--- src/rtl/branch_update_engine_pkg.sv ---
// Shared types, constants and index helpers for the branch update engine.
package branch_update_engine_pkg;

    localparam int unsigned ADDR_W   = 32;
    localparam int unsigned IDX_W    = 4;
    localparam int unsigned HIST_W   = 4;
    localparam int unsigned CTR_W    = 2;
    localparam int unsigned HIST_OFS = 0;
    localparam int unsigned NUM_CTR  = 1 << HIST_W;
    localparam int unsigned ENTRY_W  = CTR_W * NUM_CTR;

    localparam logic [CTR_W-1:0]   PHT_INIT_CTR   = CTR_W'(1 << (CTR_W - 1));
    localparam logic [CTR_W-1:0]   CTR_MAX        = '1;
    localparam logic [ENTRY_W-1:0] PHT_INIT_ENTRY = {NUM_CTR{PHT_INIT_CTR}};

    typedef struct packed {
        logic [IDX_W-1:0]   pidx;
        logic [IDX_W-1:0]   hidx;
        logic               taken;
        logic [HIST_W-1:0]  hist;
        logic [ENTRY_W-1:0] entry;
    } BrUpdateEntry;

    typedef enum logic [0:0] {BUE_SWEEP, BUE_RUN} BrUpdState;

    function automatic logic [IDX_W-1:0] BrUpdPhtIndex(input logic [ADDR_W-1:0] addr);
        return addr[IDX_W+1:2];
    endfunction

    function automatic logic [IDX_W-1:0] BrUpdHistIndex(input logic [ADDR_W-1:0] addr);
        return addr[IDX_W+1+HIST_OFS:2+HIST_OFS];
    endfunction

endpackage

--- src/rtl/branch_update_engine_if.sv ---
// Result-lane inputs and table-write / status outputs of the branch update engine.
interface branch_update_engine_if #(
    parameter int unsigned IN_WIDTH = 2,
    parameter int unsigned DEPTH    = 8
);
    import branch_update_engine_pkg::*;

    logic [IN_WIDTH-1:0]              in_valid;
    logic [IN_WIDTH-1:0]              in_cond;
    logic [IN_WIDTH-1:0]              in_taken;
    logic [IN_WIDTH-1:0]              in_mispred;
    logic [IN_WIDTH-1:0][ADDR_W-1:0]  in_addr;
    logic [IN_WIDTH-1:0][ENTRY_W-1:0] in_entry;
    logic [IN_WIDTH-1:0][HIST_W-1:0]  in_hist;
    logic                             in_ready;
    logic                             pht_we;
    logic [IDX_W-1:0]                 pht_wa;
    logic [ENTRY_W-1:0]               pht_wv;
    logic                             hist_we;
    logic [IDX_W-1:0]                 hist_wa;
    logic [HIST_W-1:0]                hist_wv;
    logic [$clog2(DEPTH+1)-1:0]       q_count;
    logic [7:0]                       drop_cnt;

    modport master (
        output in_valid, in_cond, in_taken, in_mispred, in_addr, in_entry, in_hist,
        input  in_ready, pht_we, pht_wa, pht_wv, hist_we, hist_wa, hist_wv, q_count, drop_cnt
    );

    modport slave (
        input  in_valid, in_cond, in_taken, in_mispred, in_addr, in_entry, in_hist,
        output in_ready, pht_we, pht_wa, pht_wv, hist_we, hist_wa, hist_wv, q_count, drop_cnt
    );
endinterface

--- src/rtl/branch_update_engine_fifo.sv ---
// IN_WIDTH-push / 1-pop circular update queue; pushed lanes are packed in lane order.
module branch_update_engine_fifo
    import branch_update_engine_pkg::*;
#(
    parameter int unsigned IN_WIDTH = 2,
    parameter int unsigned DEPTH    = 8
) (
    input  logic                             i_clk,
    input  logic                             i_rst,
    input  logic [IN_WIDTH-1:0]              i_push,
    input  BrUpdateEntry [IN_WIDTH-1:0]      i_data,
    input  logic                             i_pop,
    output BrUpdateEntry                     o_head,
    output logic                             o_empty,
    output logic [$clog2(DEPTH+1)-1:0]       o_count
);
    localparam int unsigned PTR_W = $clog2(DEPTH);
    localparam int unsigned CNT_W = $clog2(DEPTH + 1);

    BrUpdateEntry     r_mem [DEPTH];
    logic [PTR_W-1:0] r_head;
    logic [PTR_W-1:0] r_tail;
    logic [CNT_W-1:0] r_count;
    logic [PTR_W-1:0] w_wr_ptr [IN_WIDTH];
    logic [CNT_W-1:0] w_push_n;
    logic             w_pop;

    // Each pushing lane lands after all lower-numbered pushing lanes.
    always_comb begin
        w_push_n = '0;
        for (int i = 0; i < IN_WIDTH; i++) begin
            w_wr_ptr[i] = r_tail + PTR_W'(w_push_n);
            w_push_n    = w_push_n + CNT_W'(i_push[i]);
        end
    end

    assign w_pop   = i_pop && (r_count != '0);
    assign o_head  = r_mem[r_head];
    assign o_empty = (r_count == '0);
    assign o_count = r_count;

    always_ff @(posedge i_clk) begin
        for (int i = 0; i < IN_WIDTH; i++) begin
            if (i_push[i]) r_mem[w_wr_ptr[i]] <= i_data[i];
        end
    end

    always_ff @(posedge i_clk) begin
        if (!i_rst) begin
            r_head  <= '0;
            r_tail  <= '0;
            r_count <= '0;
        end else begin
            if (w_pop) r_head <= r_head + PTR_W'(1);
            r_tail  <= r_tail + PTR_W'(w_push_n);
            r_count <= r_count + w_push_n - CNT_W'(w_pop);
        end
    end
endmodule

--- src/rtl/branch_update_engine.sv ---
// Write side of the SAp predictor: queues resolved branches, applies saturating PHT updates,
// drives history recovery on mispredict and sweeps both tables after reset.
module branch_update_engine
    import branch_update_engine_pkg::*;
#(
    parameter int unsigned IN_WIDTH = 2,
    parameter int unsigned DEPTH    = 8
) (
    input  logic                  i_clk,
    input  logic                  i_rst,
    branch_update_engine_if.slave io_bus
);
    localparam int unsigned CNT_W = $clog2(DEPTH + 1);

    BrUpdState          r_state, w_state_d;
    logic [IDX_W-1:0]   r_sweep_idx, w_sweep_idx_d;
    logic               r_in_ready, w_in_ready_d;
    logic               r_pht_we, w_pht_we_d;
    logic [IDX_W-1:0]   r_pht_wa, w_pht_wa_d;
    logic [ENTRY_W-1:0] r_pht_wv, w_pht_wv_d;
    logic               r_hist_we, w_hist_we_d;
    logic [IDX_W-1:0]   r_hist_wa, w_hist_wa_d;
    logic [HIST_W-1:0]  r_hist_wv, w_hist_wv_d;
    logic               r_fwd_valid, w_fwd_valid_d;
    logic [IDX_W-1:0]   r_fwd_idx, w_fwd_idx_d;
    logic [ENTRY_W-1:0] r_fwd_entry, w_fwd_entry_d;
    logic [7:0]         r_drop_cnt, w_drop_cnt_d;

    logic [IN_WIDTH-1:0]         w_qual;
    logic [IN_WIDTH-1:0]         w_push;
    BrUpdateEntry [IN_WIDTH-1:0] w_lane;
    BrUpdateEntry                w_head;
    logic                        w_empty;
    logic                        w_pop;
    logic [CNT_W-1:0]            w_count;
    int                          w_push_n;
    int                          w_qual_n;
    int                          w_count_d;
    logic                        w_rec_valid;
    logic [IDX_W-1:0]            w_rec_idx;
    logic [HIST_W-1:0]           w_rec_hist;
    logic [ENTRY_W-1:0]          w_base;
    logic [ENTRY_W-1:0]          w_new_entry;
    logic [CTR_W-1:0]            w_ctr;
    logic [CTR_W-1:0]            w_ctr_new;
    logic [IDX_W-1:0]            w_unused_hidx;

    always_comb begin
        w_qual   = io_bus.in_valid & io_bus.in_cond;
        w_push   = r_in_ready ? w_qual : '0;
        w_qual_n = 0;
        w_push_n = 0;
        for (int i = 0; i < IN_WIDTH; i++) begin
            w_lane[i].pidx  = BrUpdPhtIndex(io_bus.in_addr[i]);
            w_lane[i].hidx  = BrUpdHistIndex(io_bus.in_addr[i]);
            w_lane[i].taken = io_bus.in_taken[i];
            w_lane[i].hist  = io_bus.in_hist[i];
            w_lane[i].entry = io_bus.in_entry[i];
            w_qual_n        = w_qual_n + int'(w_qual[i]);
            w_push_n        = w_push_n + int'(w_push[i]);
        end
    end

    // Scan from the youngest lane down so the oldest mispredict wins.
    always_comb begin
        w_rec_valid = 1'b0;
        w_rec_idx   = '0;
        w_rec_hist  = '0;
        for (int i = IN_WIDTH - 1; i >= 0; i--) begin
            if (w_qual[i] && io_bus.in_mispred[i]) begin
                w_rec_valid = 1'b1;
                w_rec_idx   = w_lane[i].hidx;
                w_rec_hist  = {io_bus.in_hist[i][HIST_W-1:1], io_bus.in_taken[i]};
            end
        end
    end

    branch_update_engine_fifo #(
        .IN_WIDTH(IN_WIDTH),
        .DEPTH   (DEPTH)
    ) u_fifo (
        .i_clk  (i_clk),
        .i_rst  (i_rst),
        .i_push (w_push),
        .i_data (w_lane),
        .i_pop  (w_pop),
        .o_head (w_head),
        .o_empty(w_empty),
        .o_count(w_count)
    );

    assign w_unused_hidx = w_head.hidx;
    assign w_pop         = (r_state == BUE_RUN) && !w_empty;
    assign w_count_d     = int'(w_count) + w_push_n - int'(w_pop);
    assign w_in_ready_d  = (r_state == BUE_RUN) && (int'(DEPTH) - w_count_d >= int'(IN_WIDTH));

    // Back-to-back updates to the same entry must see the previous result, not the snapshot.
    always_comb begin
        w_base      = (r_fwd_valid && (r_fwd_idx == w_head.pidx)) ? r_fwd_entry : w_head.entry;
        w_ctr       = w_base[w_head.hist*CTR_W +: CTR_W];
        if (w_head.taken) w_ctr_new = (w_ctr == CTR_MAX) ? CTR_MAX : w_ctr + CTR_W'(1);
        else              w_ctr_new = (w_ctr == '0) ? w_ctr : w_ctr - CTR_W'(1);
        w_new_entry = w_base;
        w_new_entry[w_head.hist*CTR_W +: CTR_W] = w_ctr_new;
    end

    always_comb begin
        if (r_in_ready)                            w_drop_cnt_d = r_drop_cnt;
        else if (int'(r_drop_cnt) + w_qual_n > 255) w_drop_cnt_d = 8'hFF;
        else                                       w_drop_cnt_d = r_drop_cnt + 8'(w_qual_n);
    end

    always_comb begin
        w_state_d     = r_state;
        w_sweep_idx_d = r_sweep_idx;
        w_pht_we_d    = 1'b0;
        w_pht_wa_d    = r_pht_wa;
        w_pht_wv_d    = r_pht_wv;
        w_hist_we_d   = 1'b0;
        w_hist_wa_d   = r_hist_wa;
        w_hist_wv_d   = r_hist_wv;
        w_fwd_valid_d = r_fwd_valid;
        w_fwd_idx_d   = r_fwd_idx;
        w_fwd_entry_d = r_fwd_entry;
        case (r_state)
            BUE_SWEEP: begin
                w_pht_we_d    = 1'b1;
                w_pht_wa_d    = r_sweep_idx;
                w_pht_wv_d    = PHT_INIT_ENTRY;
                w_hist_we_d   = 1'b1;
                w_hist_wa_d   = r_sweep_idx;
                w_hist_wv_d   = '0;
                w_fwd_valid_d = 1'b0;
                w_sweep_idx_d = r_sweep_idx + IDX_W'(1);
                if (r_sweep_idx == '1) w_state_d = BUE_RUN;
            end
            BUE_RUN: begin
                if (w_pop) begin
                    w_pht_we_d    = 1'b1;
                    w_pht_wa_d    = w_head.pidx;
                    w_pht_wv_d    = w_new_entry;
                    w_fwd_valid_d = 1'b1;
                    w_fwd_idx_d   = w_head.pidx;
                    w_fwd_entry_d = w_new_entry;
                end else begin
                    w_fwd_valid_d = 1'b0;
                end
                if (w_rec_valid) begin
                    w_hist_we_d = 1'b1;
                    w_hist_wa_d = w_rec_idx;
                    w_hist_wv_d = w_rec_hist;
                end
            end
            default: w_state_d = BUE_SWEEP;
        endcase
    end

    always_ff @(posedge i_clk) begin
        if (!i_rst) begin
            r_state     <= BUE_SWEEP;
            r_sweep_idx <= '0;
            r_in_ready  <= 1'b0;
            r_pht_we    <= 1'b0;
            r_pht_wa    <= '0;
            r_pht_wv    <= '0;
            r_hist_we   <= 1'b0;
            r_hist_wa   <= '0;
            r_hist_wv   <= '0;
            r_fwd_valid <= 1'b0;
            r_fwd_idx   <= '0;
            r_fwd_entry <= '0;
            r_drop_cnt  <= '0;
        end else begin
            r_state     <= w_state_d;
            r_sweep_idx <= w_sweep_idx_d;
            r_in_ready  <= w_in_ready_d;
            r_pht_we    <= w_pht_we_d;
            r_pht_wa    <= w_pht_wa_d;
            r_pht_wv    <= w_pht_wv_d;
            r_hist_we   <= w_hist_we_d;
            r_hist_wa   <= w_hist_wa_d;
            r_hist_wv   <= w_hist_wv_d;
            r_fwd_valid <= w_fwd_valid_d;
            r_fwd_idx   <= w_fwd_idx_d;
            r_fwd_entry <= w_fwd_entry_d;
            r_drop_cnt  <= w_drop_cnt_d;
        end
    end

    assign io_bus.in_ready = r_in_ready;
    assign io_bus.pht_we   = r_pht_we;
    assign io_bus.pht_wa   = r_pht_wa;
    assign io_bus.pht_wv   = r_pht_wv;
    assign io_bus.hist_we  = r_hist_we;
    assign io_bus.hist_wa  = r_hist_wa;
    assign io_bus.hist_wv  = r_hist_wv;
    assign io_bus.q_count  = w_count;
    assign io_bus.drop_cnt = r_drop_cnt;
endmodule

--- src/flat_wrapper.sv ---
// flat-port wrapper written by rule: the top's interface ports become plain ports
module branch_update_engine_flat import branch_update_engine_pkg::*;
#(
    parameter int unsigned IN_WIDTH = 2,
    parameter int unsigned DEPTH    = 8
)
  (i_clk, i_rst, io_bus_in_valid, io_bus_in_cond, io_bus_in_taken, io_bus_in_mispred, io_bus_in_addr, io_bus_in_entry, io_bus_in_hist, io_bus_in_ready, io_bus_pht_we, io_bus_pht_wa, io_bus_pht_wv, io_bus_hist_we, io_bus_hist_wa, io_bus_hist_wv, io_bus_q_count, io_bus_drop_cnt);
  branch_update_engine_if #(.IN_WIDTH(IN_WIDTH), .DEPTH(DEPTH)) io_bus_i ();
  input  logic i_clk;
  input  logic i_rst;
  input wire logic [$bits(io_bus_i.in_valid)-1:0] io_bus_in_valid;
  input wire logic [$bits(io_bus_i.in_cond)-1:0] io_bus_in_cond;
  input wire logic [$bits(io_bus_i.in_taken)-1:0] io_bus_in_taken;
  input wire logic [$bits(io_bus_i.in_mispred)-1:0] io_bus_in_mispred;
  input wire logic [$bits(io_bus_i.in_addr)-1:0] io_bus_in_addr;
  input wire logic [$bits(io_bus_i.in_entry)-1:0] io_bus_in_entry;
  input wire logic [$bits(io_bus_i.in_hist)-1:0] io_bus_in_hist;
  output wire logic [$bits(io_bus_i.in_ready)-1:0] io_bus_in_ready;
  output wire logic [$bits(io_bus_i.pht_we)-1:0] io_bus_pht_we;
  output wire logic [$bits(io_bus_i.pht_wa)-1:0] io_bus_pht_wa;
  output wire logic [$bits(io_bus_i.pht_wv)-1:0] io_bus_pht_wv;
  output wire logic [$bits(io_bus_i.hist_we)-1:0] io_bus_hist_we;
  output wire logic [$bits(io_bus_i.hist_wa)-1:0] io_bus_hist_wa;
  output wire logic [$bits(io_bus_i.hist_wv)-1:0] io_bus_hist_wv;
  output wire logic [$bits(io_bus_i.q_count)-1:0] io_bus_q_count;
  output wire logic [$bits(io_bus_i.drop_cnt)-1:0] io_bus_drop_cnt;
  assign io_bus_i.in_valid = io_bus_in_valid;
  assign io_bus_i.in_cond = io_bus_in_cond;
  assign io_bus_i.in_taken = io_bus_in_taken;
  assign io_bus_i.in_mispred = io_bus_in_mispred;
  assign io_bus_i.in_addr = io_bus_in_addr;
  assign io_bus_i.in_entry = io_bus_in_entry;
  assign io_bus_i.in_hist = io_bus_in_hist;
  assign io_bus_in_ready = io_bus_i.in_ready;
  assign io_bus_pht_we = io_bus_i.pht_we;
  assign io_bus_pht_wa = io_bus_i.pht_wa;
  assign io_bus_pht_wv = io_bus_i.pht_wv;
  assign io_bus_hist_we = io_bus_i.hist_we;
  assign io_bus_hist_wa = io_bus_i.hist_wa;
  assign io_bus_hist_wv = io_bus_i.hist_wv;
  assign io_bus_q_count = io_bus_i.q_count;
  assign io_bus_drop_cnt = io_bus_i.drop_cnt;
  branch_update_engine #(.IN_WIDTH(IN_WIDTH), .DEPTH(DEPTH)) u_core (.i_clk(i_clk), .i_rst(i_rst), .io_bus(io_bus_i));
endmodule
--- config.mk ---
export PLATFORM = ihp-sg13g2
export DESIGN_NAME = branch_update_engine_flat
export DESIGN_NICKNAME = d
export VERILOG_FILES = /design/src/rtl/branch_update_engine_pkg.sv /design/src/rtl/branch_update_engine_if.sv /design/src/rtl/branch_update_engine_fifo.sv /design/src/rtl/branch_update_engine.sv /design/src/flat_wrapper.sv
export SDC_FILE = /design/constraint.sdc
export NUM_CORES = 1
export LEC_CHECK = 0
export ABC_AREA = 0
export BUFFER_PORTS_ARGS = -buffer_cell sg13g2_buf_2
export CAP_MARGIN = 20
export CORE_ASPECT_RATIO = 2
export CORE_MARGIN = 30
export CORE_UTILIZATION = 60
export CTS_BUF_LIST = sg13g2_buf_16
export DETAILED_ROUTE_END_ITERATION = 8
export PLACE_DENSITY_LB_ADDON = 0.2
export SETUP_SLACK_MARGIN = 0.05
export SYNTH_ARGS = -nofsm -noshare
export SYNTH_HDL_FRONTEND = slang
export SYNTH_SLANG_ARGS = --single-unit
export TNS_END_PERCENT = 5
--- constraint.sdc ---
create_clock -name i_clk -period 3.3 [get_ports i_clk]
set_clock_uncertainty 0.15 [all_clocks]
set_input_delay 0.165 -clock i_clk [delete_from_list [all_inputs] [get_ports i_clk]]
set_output_delay 0.165 -clock i_clk [all_outputs]
set_load 0.01 [all_outputs]
==> results of run 1 <==
-- metal layers --
layer	routed length, um	GRT usage, %
Metal2	54500	33.0
Metal3	40400	16.7
Metal4	11300	1.69
Metal5	240	0.0444
-- worst min path at each step --
stage / startpoint / end / slack (ns)
floorplan: u_core.u_fifo.r_mem[1][0] / u_core.u_fifo.r_mem[1][0] / 0.12
global placement: u_core.io_bus.pht_wv[8] / u_core.io_bus.pht_wv[8] / 0.12
detailed placement: u_core.io_bus.pht_wv[6] / u_core.io_bus.pht_wv[6] / 0.13
CTS: io_bus_in_mispred[0] / u_core.io_bus.hist_wv[1] / 0.003
global route: io_bus_in_mispred[0] / u_core.io_bus.hist_wv[1] / 0.01
finish: io_bus_in_mispred[0] / u_core.io_bus.hist_wv[1] / 0.04
-- where the power goes --
group | internal [mW] | total, mW | switching (mW)
clock network | 2.86 | 4.43 | 1.56
logic | 0.217 | 0.562 | 0.345
registers | 7.19 | 7.22 | 0.0271
-- through the flow --
step | cells | setup WS, ns
final | 3309 | 0.143
after global routing | 3309 | -0.0157
after CTS | 3296 | 0.0936
after detailed placement | 3124 | 0.111
after global placement | 3124 | 0.171
after floorplan | 3018 | 0.894
-- area by class of cell --
type / count / share of cell area [%]
Timing Repair Buffer: 546 / 10.2
Clock inverter: 1 / 0.0140
Multi-Input combinational cell: 1755 / 35.9
Inverter: 66 / 0.703
Sequential cell: 438 / 41.4
Clock buffer: 65 / 5.69
Tie cell: 438 / 6.13
-- registers in the layout, indices dropped and copies added (netlist names), named ones only --
| name | cells |
|---|---|
| u_core.io_bus.drop_cnt | 8 |
| u_core.io_bus.pht_wv | 32 |
| u_core.r_fwd_idx | 4 |
| u_core.r_state | 1 |
| u_core.io_bus.hist_wa | 4 |
| u_core.io_bus.in_ready | 1 |
| u_core.io_bus.pht_we | 1 |
| u_core.u_fifo.r_tail | 3 |
| u_core.u_fifo.o_count | 4 |
| u_core.r_fwd_valid | 1 |
| u_core.u_fifo.r_mem | 328 |
| u_core.u_fifo.r_head | 3 |
| u_core.io_bus.pht_wa | 4 |
| u_core.r_sweep_idx | 4 |
| u_core.io_bus.hist_we | 1 |
| u_core.r_fwd_entry | 32 |
| u_core.io_bus.hist_wv | 4 |
-- repair_timing --
item	4_1_cts	5_1_grt
hold buffers	106	0
hold endpoints to repair	264	0
setup buffers	0	13
endpoints found under the setup margin	0	58
resized for setup	0	8
-- synth_stat cells, types with 22 or more instances --
cell type	count
nand2_1	581
nor2_1	146
o21ai_1	147
a21oi_1	172
mux2_1	83
and2_1	25
dfrbpq_1	438
nor2b_1	61
buf_1	273
nand3_1	23
nor3_1	24
a22oi_1	305
buf_2	22
mux4_1	77
inv_1	65
-- critical path: cells and delay by family, from the launching register on --
kind	cells	cell delay (ns)
compound gates	5	0.68
xor+xnor	1	0.16
buf+inv	7	0.85
flops	1	0.19
mux	3	0.58
simple gates	2	0.42
-- layout by cell type, fill, tap and decap left out, types with 14 or more instances in the layout --
cell type / count
mux4_1: 77
inv_1: 65
nor2b_1: 60
buf_1: 269
dlygate4sd3_1: 106
buf_2: 163
nor3_1: 24
a22oi_1: 305
a221oi_1: 14
mux2_1: 83
nand3_1: 23
tiehi: 438
dfrbpq_1: 438
xnor2_1: 20
nand2b_1: 14
nor2_1: 146
buf_16: 65
and2_1: 25
nand2_1: 581
o21ai_1: 147
a21oi_1: 172
-- logic make-up after synthesis --
logic type	count (synthesis)	share of synthesized area, %
buffers and inverters	387	7.25
AND/OR/NAND/NOR	920	16.7
XOR/XNOR	25	0.841
AO/OA/AOI/OAI	650	15.2
other	1	0.0168
multiplexers	160	10.3
flip-flops	438	49.7
==> results.json, run 1 <==
{
  "tightest_slew_ns": 0.580,
  "whs_ns": 0.0411,
  "cp_max_fo": 8,
  "io-pin-count": 205,
  "hpwl_mm": 81.7,
  "maxCapViolCount": 0,
  "utilization_pct": 72.5,
  "peakVddDrop_mv": 5.45,
  "syn2layout_area_growth_pct": 20.1,
  "ys_top_cells_by_area": "dfrbpq_1 50%, nand2_1 9.8%, a22oi_1 7.7%",
  "synth_top_area_share_pct": 49.7,
  "slew_headroom_pct": 76.9,
  "fmax_mhz": 317,
  "period_needed_ns": 3.16,
  "antenna_found_initial": 0,
  "end_kind": "flop",
  "crit_end": "u_core.io_bus.pht_wv[25]",
  "die_area_sq_um": 110000,
  "vias_per_cell": 6.67,
  "crit_top_cell": "buf_1",
  "ys_ff_latch": 438,
  "ys.flop_type": "dfrbpq_1",
  "fin_crit_sh_pct": 95.7,
  "cts_buffers": 64,
  "dieHeight_um": 439,
  "portBuffers": 148,
  "wire_per_inst_um": 32.2,
  "vias": 22100,
  "antenna_cells": 0,
  "finalSetupTns_ns": 0,
  "ff2ff_path_depth": 18,
  "gp_congestion": 0.552,
  "drt_pass1_iterations": 5,
  "layout-drive-gt1-share_pct": 7.74,
  "clk_path_buf_depth": 3,
  "hold_viol": 0,
  "htree_num_levels": 3,
  "rows": 100,
  "grt_start_max_net_pins": 9,
  "root_buffer": "buf_16",
  "grt_remaining_overflow": 0,
  "ys_warn_count": 1,
  "slew_violations": 0,
  "crit_chain": "buf_4, buf_1, mux2_1, mux4_1, xnor2_1, nand4_1, buf_8, buf_1, buf_1, mux2_1, a221oi_1, a221oi_1, buf_2, nor2_2, a21oi_1, buf_1, o21ai_1, a21oi_1",
  "fin_total_pwr_mw": 12.2,
  "drv_fanout": 0,
  "r2r_end": "u_core.io_bus.pht_wv[25]",
  "clk_latency_ns": 0.29,
  "worstSetupPathType": "reg2reg",
  "slowest_delay_ns": 0.27,
  "nets": 3455,
  "power.leakage_nw": 1560,
  "rsz0062_at_grt": "true",
  "path_clk_slew_ns": 0.03,
  "r2r_slack_ns": 0.14,
  "tritoncts": "built",
  "multi_input_area_sq_um": 18600,
  "p_per_area_nw_per_um2": 235,
  "avgSynthCellArea_sq_um": 16.7,
  "setup_viol": 0,
  "cpMaxStageDelayCell": "nand4_1",
  "drt_wl_total_mm": 106,
  "critPathRequiredTime_ns": 3.31,
  "status": "completed",
  "tap_cells": 0,
  "dieWidth_um": 250,
  "synthCells": 2581,
  "clkSinkCount": 438,
  "postPlaceCellArea_sq_um": 47000,
  "dr.first_iter.drc_count": 1894,
  "synthesis.area_sq_um": 43200,
  "core-area_sq_um": 71500,
  "track_usage_pct": 12.4,
  "ant_nets": 0,
  "worstHoldPathType": "in2reg",
  "synth_top_area_cell": "dfrbpq_1",
  "drcViolationCount": 0,
  "fillers": 3162,
  "final_area_sq_um": 51800,
  "yosysSeqAreaShare_pct": 49.7,
  "grt_pass1_vias": 20800,
  "yosys.cell_types.count": 37,
  "worstPathArrival_ns": 3.17,
  "grt_pass1_wl_mm": 158,
  "seq_area_sq_um": 21500,
  "start_kind": "flop",
  "start_util_pct": 60.4,
  "whs_path_depth": 4
}
Power figures use the tool's default switching activity.
==> inputs of run 2 (changes only) <==
--- a/config.mk
+++ b/config.mk
@@ -6,7 +6,7 @@
 export NUM_CORES = 1
 export LEC_CHECK = 0
 export ABC_AREA = 0
-export BUFFER_PORTS_ARGS = -buffer_cell sg13g2_buf_2
+export BUFFER_PORTS_ARGS = -buffer_cell sg13g2_buf_1
 export CAP_MARGIN = 20
 export CORE_ASPECT_RATIO = 2
 export CORE_MARGIN = 30
==> results.json, run 2 (synthesized netlist as in run 1, its figures left out) <==
{
  "path_clk_slew_ns": 0.02,
  "start_util_pct": 60.4,
  "slew_headroom_pct": 74.6,
  "cts_buffers": 64,
  "worstPathArrival_ns": 3.12,
  "tritoncts": "built",
  "drv_fanout": 0,
  "die_area_sq_um": 110000,
  "htree_num_levels": 3,
  "start_kind": "flop",
  "clk_latency_ns": 0.29,
  "syn2layout_area_growth_pct": 17.2,
  "drt_wl_total_mm": 105,
  "final_common_cell": "nand2_1",
  "p_per_area_nw_per_um2": 240,
  "hold_end": "u_core.u_fifo.r_mem[5][18]",
  "fillers": 3296,
  "slowest_delay_ns": 0.34,
  "antenna_found_initial": 0,
  "clk_path_buf_depth": 3,
  "grt_pass1_vias": 20600,
  "maxCapViolCount": 0,
  "layout-drive-gt1-share_pct": 3.35,
  "slew_violations": 0,
  "ant_nets": 0,
  "largest_reg_flops": 328,
  "fmax_mhz": 322,
  "peakVddDrop_mv": 6.20,
  "min_from": "io_bus_in_entry[18]",
  "ff2ff_path_depth": 14,
  "rows": 100,
  "dr.first_iter.drc_count": 1952,
  "dieWidth_um": 250,
  "cp_max_fo": 8,
  "tap_cells": 0,
  "gp_congestion": 0.565,
  "finalSetupTns_ns": 0,
  "worstHoldPathType": "in2reg",
  "dieHeight_um": 439,
  "root_buffer": "buf_16",
  "status": "completed",
  "whs_path_depth": 3,
  "vias_per_cell": 6.66,
  "crit_chain": "buf_1, buf_1, buf_1, mux4_1, mux2_1, mux2_1, a22oi_1, a221oi_1, buf_2, or2_1, a21o_1, buf_1, o21ai_1, a21oi_1",
  "setup_viol": 0,
  "track_usage_pct": 12.4,
  "cpMaxStageDelayCell": "mux4_1",
  "drt_pass1_iterations": 5,
  "r2r_slack_ns": 0.20,
  "grt_remaining_overflow": 0,
  "clkSinkCount": 438,
  "period_needed_ns": 3.10,
  "hpwl_mm": 81.3,
  "end_kind": "flop",
  "io-pin-count": 205,
  "whs_ns": 0.0449,
  "wire_per_inst_um": 32.3,
  "grt_start_max_net_pins": 9,
  "portBuffers": 148,
  "layout_common_cells": "581 x nand2_1, 438 x tiehi, 437 x dfrbpq_1, 415 x buf_1, 305 x a22oi_1",
  "nets": 3397,
  "antenna_cells": 0,
  "rsz0062_at_grt": "false",
  "crit_top_cell": "buf_1",
  "hold_viol": 0,
  "tightest_slew_ns": 0.636,
  "drcViolationCount": 0,
  "fin_crit_sh_pct": 94.1,
  "critPathRequiredTime_ns": 3.31,
  "vias": 21700,
  "core-area_sq_um": 71500,
  "grt_pass1_wl_mm": 156,
  "r2r_end": "u_core.r_fwd_entry[16]",
  "worstSetupPathType": "reg2reg",
  "power.leakage_nw": 1590
}
## run 2: cell types whose count changed in the layout (fill, tap and decap cells not counted)
cell           change
buf_1            +146
nor2b_1            +1
dfrbpq_2           +1
a21o_2             -1
buf_4              -2
dfrbpq_1           -1
dlygate4sd3_1     -58
buf_2            -144
nor2b_2            -1
a21o_1             +1
## run 2: worst max-delay path by stage
stage | start | end | slack [ns] | depth (start not counted)
6_report | flop | u_core.r_fwd_entry[16] | 0.20 | 14
5_1_grt | flop | u_core.r_fwd_entry[16] | 0.09 | 14
4_1_cts | flop | u_core.io_bus.pht_wv[16] | 0.16 | 15
3_5_place_dp | flop | u_core.io_bus.pht_wv[16] | 0.17 | 15
3_3_place_gp | flop | u_core.io_bus.pht_wv[16] | 0.21 | 15
2_1_floorplan | flop | u_core.r_fwd_entry[22] | 0.89 | 18
## run 2: timing repair
action	in CTS	in global routing
resized for setup	0	1
endpoints found under the setup margin	0	21
setup buffers	0	2
hold endpoints to repair	134	0
hold buffers	48	0
## run 2: per-stage QoR
| stage | worst slack (ns) | instance area (sq um) | utilization, % | instances | power (mW) |
|---|---|---|---|---|---|
| 2_1_floorplan | 0.894 | 46300 | - | 3018 | 7.62 |
| 3_3_place_gp | 0.208 | 46900 | 65.5 | 3135 | 7.73 |
| 3_5_place_dp | 0.167 | 46900 | 65.5 | 3135 | 7.74 |
| 4_1_cts | 0.162 | 50600 | 70.8 | 3249 | 12.1 |
| 5_1_grt | 0.0912 | 50600 | 70.8 | 3251 | 12.4 |
| 6_report | 0.196 | 50600 | 70.8 | 3251 | 12.2 |
## run 2: worst max-delay path, delay by kind of cell, from the launching register on
kind,cells,cell delay (ns)
simple gates,1,0.12
mux,3,0.71
buf+inv,5,1.07
compound gates,5,0.63
flops,1,0.28
## run 2: layer usage
layer   vias up  wire (um)  GRT usage (%)
Metal1    10300          -              -
Metal2    10100      53400           32.6
Metal3     1254      40900           17.0
Metal4       25      10700           1.55
Metal5        -        106              0
## run 2: area by class of cell
cell class	instances	area, sq um	share of cell area, %
multi-input combinational	1755	18600	36.7
clock inverter	1	7.26	0.0143
clock buffer	65	2950	5.83
inverter	66	365	0.721
tie	438	3180	6.28
sequential	438	21500	42.4
timing repair buffer	488	4070	8.05
## run 2: report_power, final
group	total, mW	internal [mW]	switching (mW)
clock	4.43	2.86	1.56
sequential	7.22	7.19	0.0268
combinational	0.515	0.175	0.340
==> inputs of run 3 (changes only) <==
--- a/config.mk
+++ b/config.mk
@@ -10,7 +10,7 @@
 export CAP_MARGIN = 20
 export CORE_ASPECT_RATIO = 2
 export CORE_MARGIN = 30
-export CORE_UTILIZATION = 60
+export CORE_UTILIZATION = 37
 export CTS_BUF_LIST = sg13g2_buf_16
 export DETAILED_ROUTE_END_ITERATION = 8
 export PLACE_DENSITY_LB_ADDON = 0.2
==> results.json, run 3 (synthesized netlist as in run 1, its figures left out) <==
{
  "drt_pass1_iterations": 5,
  "clk_latency_ns": 0.30,
  "hold_viol": 0,
  "crit_top_cell": "mux2_1",
  "grt_start_max_net_pins": 9,
  "crit_buf_inv": 5,
  "clkSinkCount": 438,
  "worstHoldPathType": "in2reg",
  "cpMaxStageDelayCell": "a221oi_1",
  "finalSetupTns_ns": 0,
  "drt_wl_total_mm": 116,
  "whs_ns": 0.0597,
  "syn2layout_area_growth_pct": 19.5,
  "hpwl_mm": 91.0,
  "root_buffer": "buf_16",
  "path_clk_slew_ns": 0.03,
  "status": "completed",
  "fin_total_pwr_mw": 12.2,
  "seqPwrFrac_pct": 59.0,
  "grt_pass1_vias": 21200,
  "fillers": 7010,
  "nets": 3455,
  "drv_fanout": 0,
  "power.leakage_nw": 4260,
  "dieHeight_um": 543,
  "p_per_area_nw_per_um2": 237,
  "io-pin-count": 205,
  "crit_chain": "buf_8, mux2_1, mux4_1, mux2_1, nand4_1, buf_8, buf_2, mux2_1, a221oi_1, a221oi_1, or2_1, a21o_1, buf_4, buf_1, nand2_2, o21ai_1",
  "p_comb_share_pct": 4.5,
  "critPathRequiredTime_ns": 3.31,
  "largest_reg_flops": 328,
  "path_delay_family": "multiplexers",
  "setup_viol": 0,
  "antenna_cells": 0,
  "maxCapViolCount": 0,
  "slowest_delay_ns": 0.31,
  "gp_congestion": 0.515,
  "dieWidth_um": 302,
  "power.switching_mw": 1.99,
  "layout-drive-gt1-share_pct": 3.54,
  "dr.first_iter.drc_count": 1532,
  "grt_remaining_overflow": 0,
  "rows": 127,
  "antenna_found_initial": 0,
  "slew_violations": 0,
  "die_area_sq_um": 164000,
  "start_kind": "flop",
  "period_needed_ns": 3.03,
  "peakVddDrop_mv": 6.53,
  "tap_cells": 0,
  "core-area_sq_um": 116000,
  "tritoncts": "built",
  "utilization_pct": 44.6,
  "vias_per_cell": 6.38,
  "worstSetupPathType": "reg2reg",
  "cts_buffers": 64,
  "clk_path_buf_depth": 3,
  "worstPathArrival_ns": 3.04,
  "htree_num_levels": 3,
  "vias": 21100,
  "portBuffers": 148,
  "p_int_mw": 10.3,
  "tightest_slew_ns": 0.669,
  "fin_crit_sh_pct": 91.8,
  "track_usage_pct": 9.14,
  "switching_share_pct": 16.2,
  "end_kind": "flop",
  "wire_per_inst_um": 35.0,
  "grt_pass1_wl_mm": 168,
  "dpl.cell_count": 3139,
  "final_common_cell": "nand2_1",
  "final_cells": 3309,
  "rsz0062_at_grt": "false",
  "start_util_pct": 37.3,
  "fmax_mhz": 330,
  "layout_common_cells": "581 x nand2_1, 438 x tiehi, 436 x dfrbpq_1, 411 x buf_1, 305 x a22oi_1",
  "cp_max_fo": 8,
  "drcViolationCount": 0,
  "clkPwrFrac_pct": 36.6,
  "ant_nets": 0,
  "slew_headroom_pct": 73.3
}
run 3: cell count changes in the layout (fill, tap and decap cells not counted):
cell and delta:
dlygate4sd3_1 +55, buf_1 -4, buf_2 +4, buf_4 +2, buf_8 +1, dfrbpq_1 -1
dfrbpq_2 +1
run 3: per-layer routing:
layer	global-route usage, %	vias to the layer above	wire, um
Metal5	0	-	28
Metal4	1.11	6	7710
Metal3	13.0	806	46300
Metal2	23.6	9886	61600
Metal1	-	10400	-
run 3: per-stage QoR:
| step | worst slack (ns) | cell area, sq um |
|---|---|---|
| floorplan | 0.894 | 46300 |
| global placement | 0.209 | 46900 |
| detailed placement | 0.186 | 46900 |
| CTS | 0.176 | 51600 |
| global route | 0.0839 | 51600 |
| finish | 0.271 | 51600 |
run 3: cell type report:
class / count / area (sq um) / area share (%)
timing repair buffer: 546 / 5030 / 9.76
tie: 438 / 3180 / 6.16
clock inverter: 1 / 7.26 / 0.0141
inverter: 66 / 365 / 0.707
clock buffer: 65 / 2950 / 5.72
sequential: 438 / 21500 / 41.6
multi-input combinational: 1755 / 18600 / 36.0
run 3: what timing repair did:
action	in CTS	in global routing
hold buffers	103	0
gates resized for setup	0	4
setup endpoints to repair	0	52
setup buffers	0	1
endpoints found under the hold margin	253	0
run 3: power groups by stage:
stage	clock network (mW)	registers, mW	logic, mW
floorplan	0	7.27	0.353
global placement	0	7.27	0.477
detailed placement	0	7.27	0.481
CTS	4.51	7.22	0.535
global route	4.68	7.22	0.603
finish	4.48	7.22	0.545
run 3: worst register-to-register path, stage delays in order (launching register included):
cell and delay (ns):
dfrbpq_2 0.26, buf_8 0.12, mux2_1 0.17, mux4_1 0.24
mux2_1 0.16, nand4_1 0.17, buf_8 0.14, buf_2 0.14
mux2_1 0.20, a221oi_1 0.09, a221oi_1 0.31, or2_1 0.17
a21o_1 0.15, buf_4 0.15, buf_1 0.10, nand2_2 0.07
o21ai_1 0.10
run 3: final timing paths:
kind,from,end,slack (ns),depth (start not counted)
setup reg to reg,flop,u_core.io_bus.pht_wv[26],0.27,16
setup / recovery,flop,u_core.io_bus.pht_wv[26],0.27,16
hold reg to reg,u_core.io_bus.pht_wv[4],u_core.io_bus.pht_wv[4],0.13,2
hold / removal,io_bus_in_entry[44],u_core.u_fifo.r_mem[3][12],0.06,3
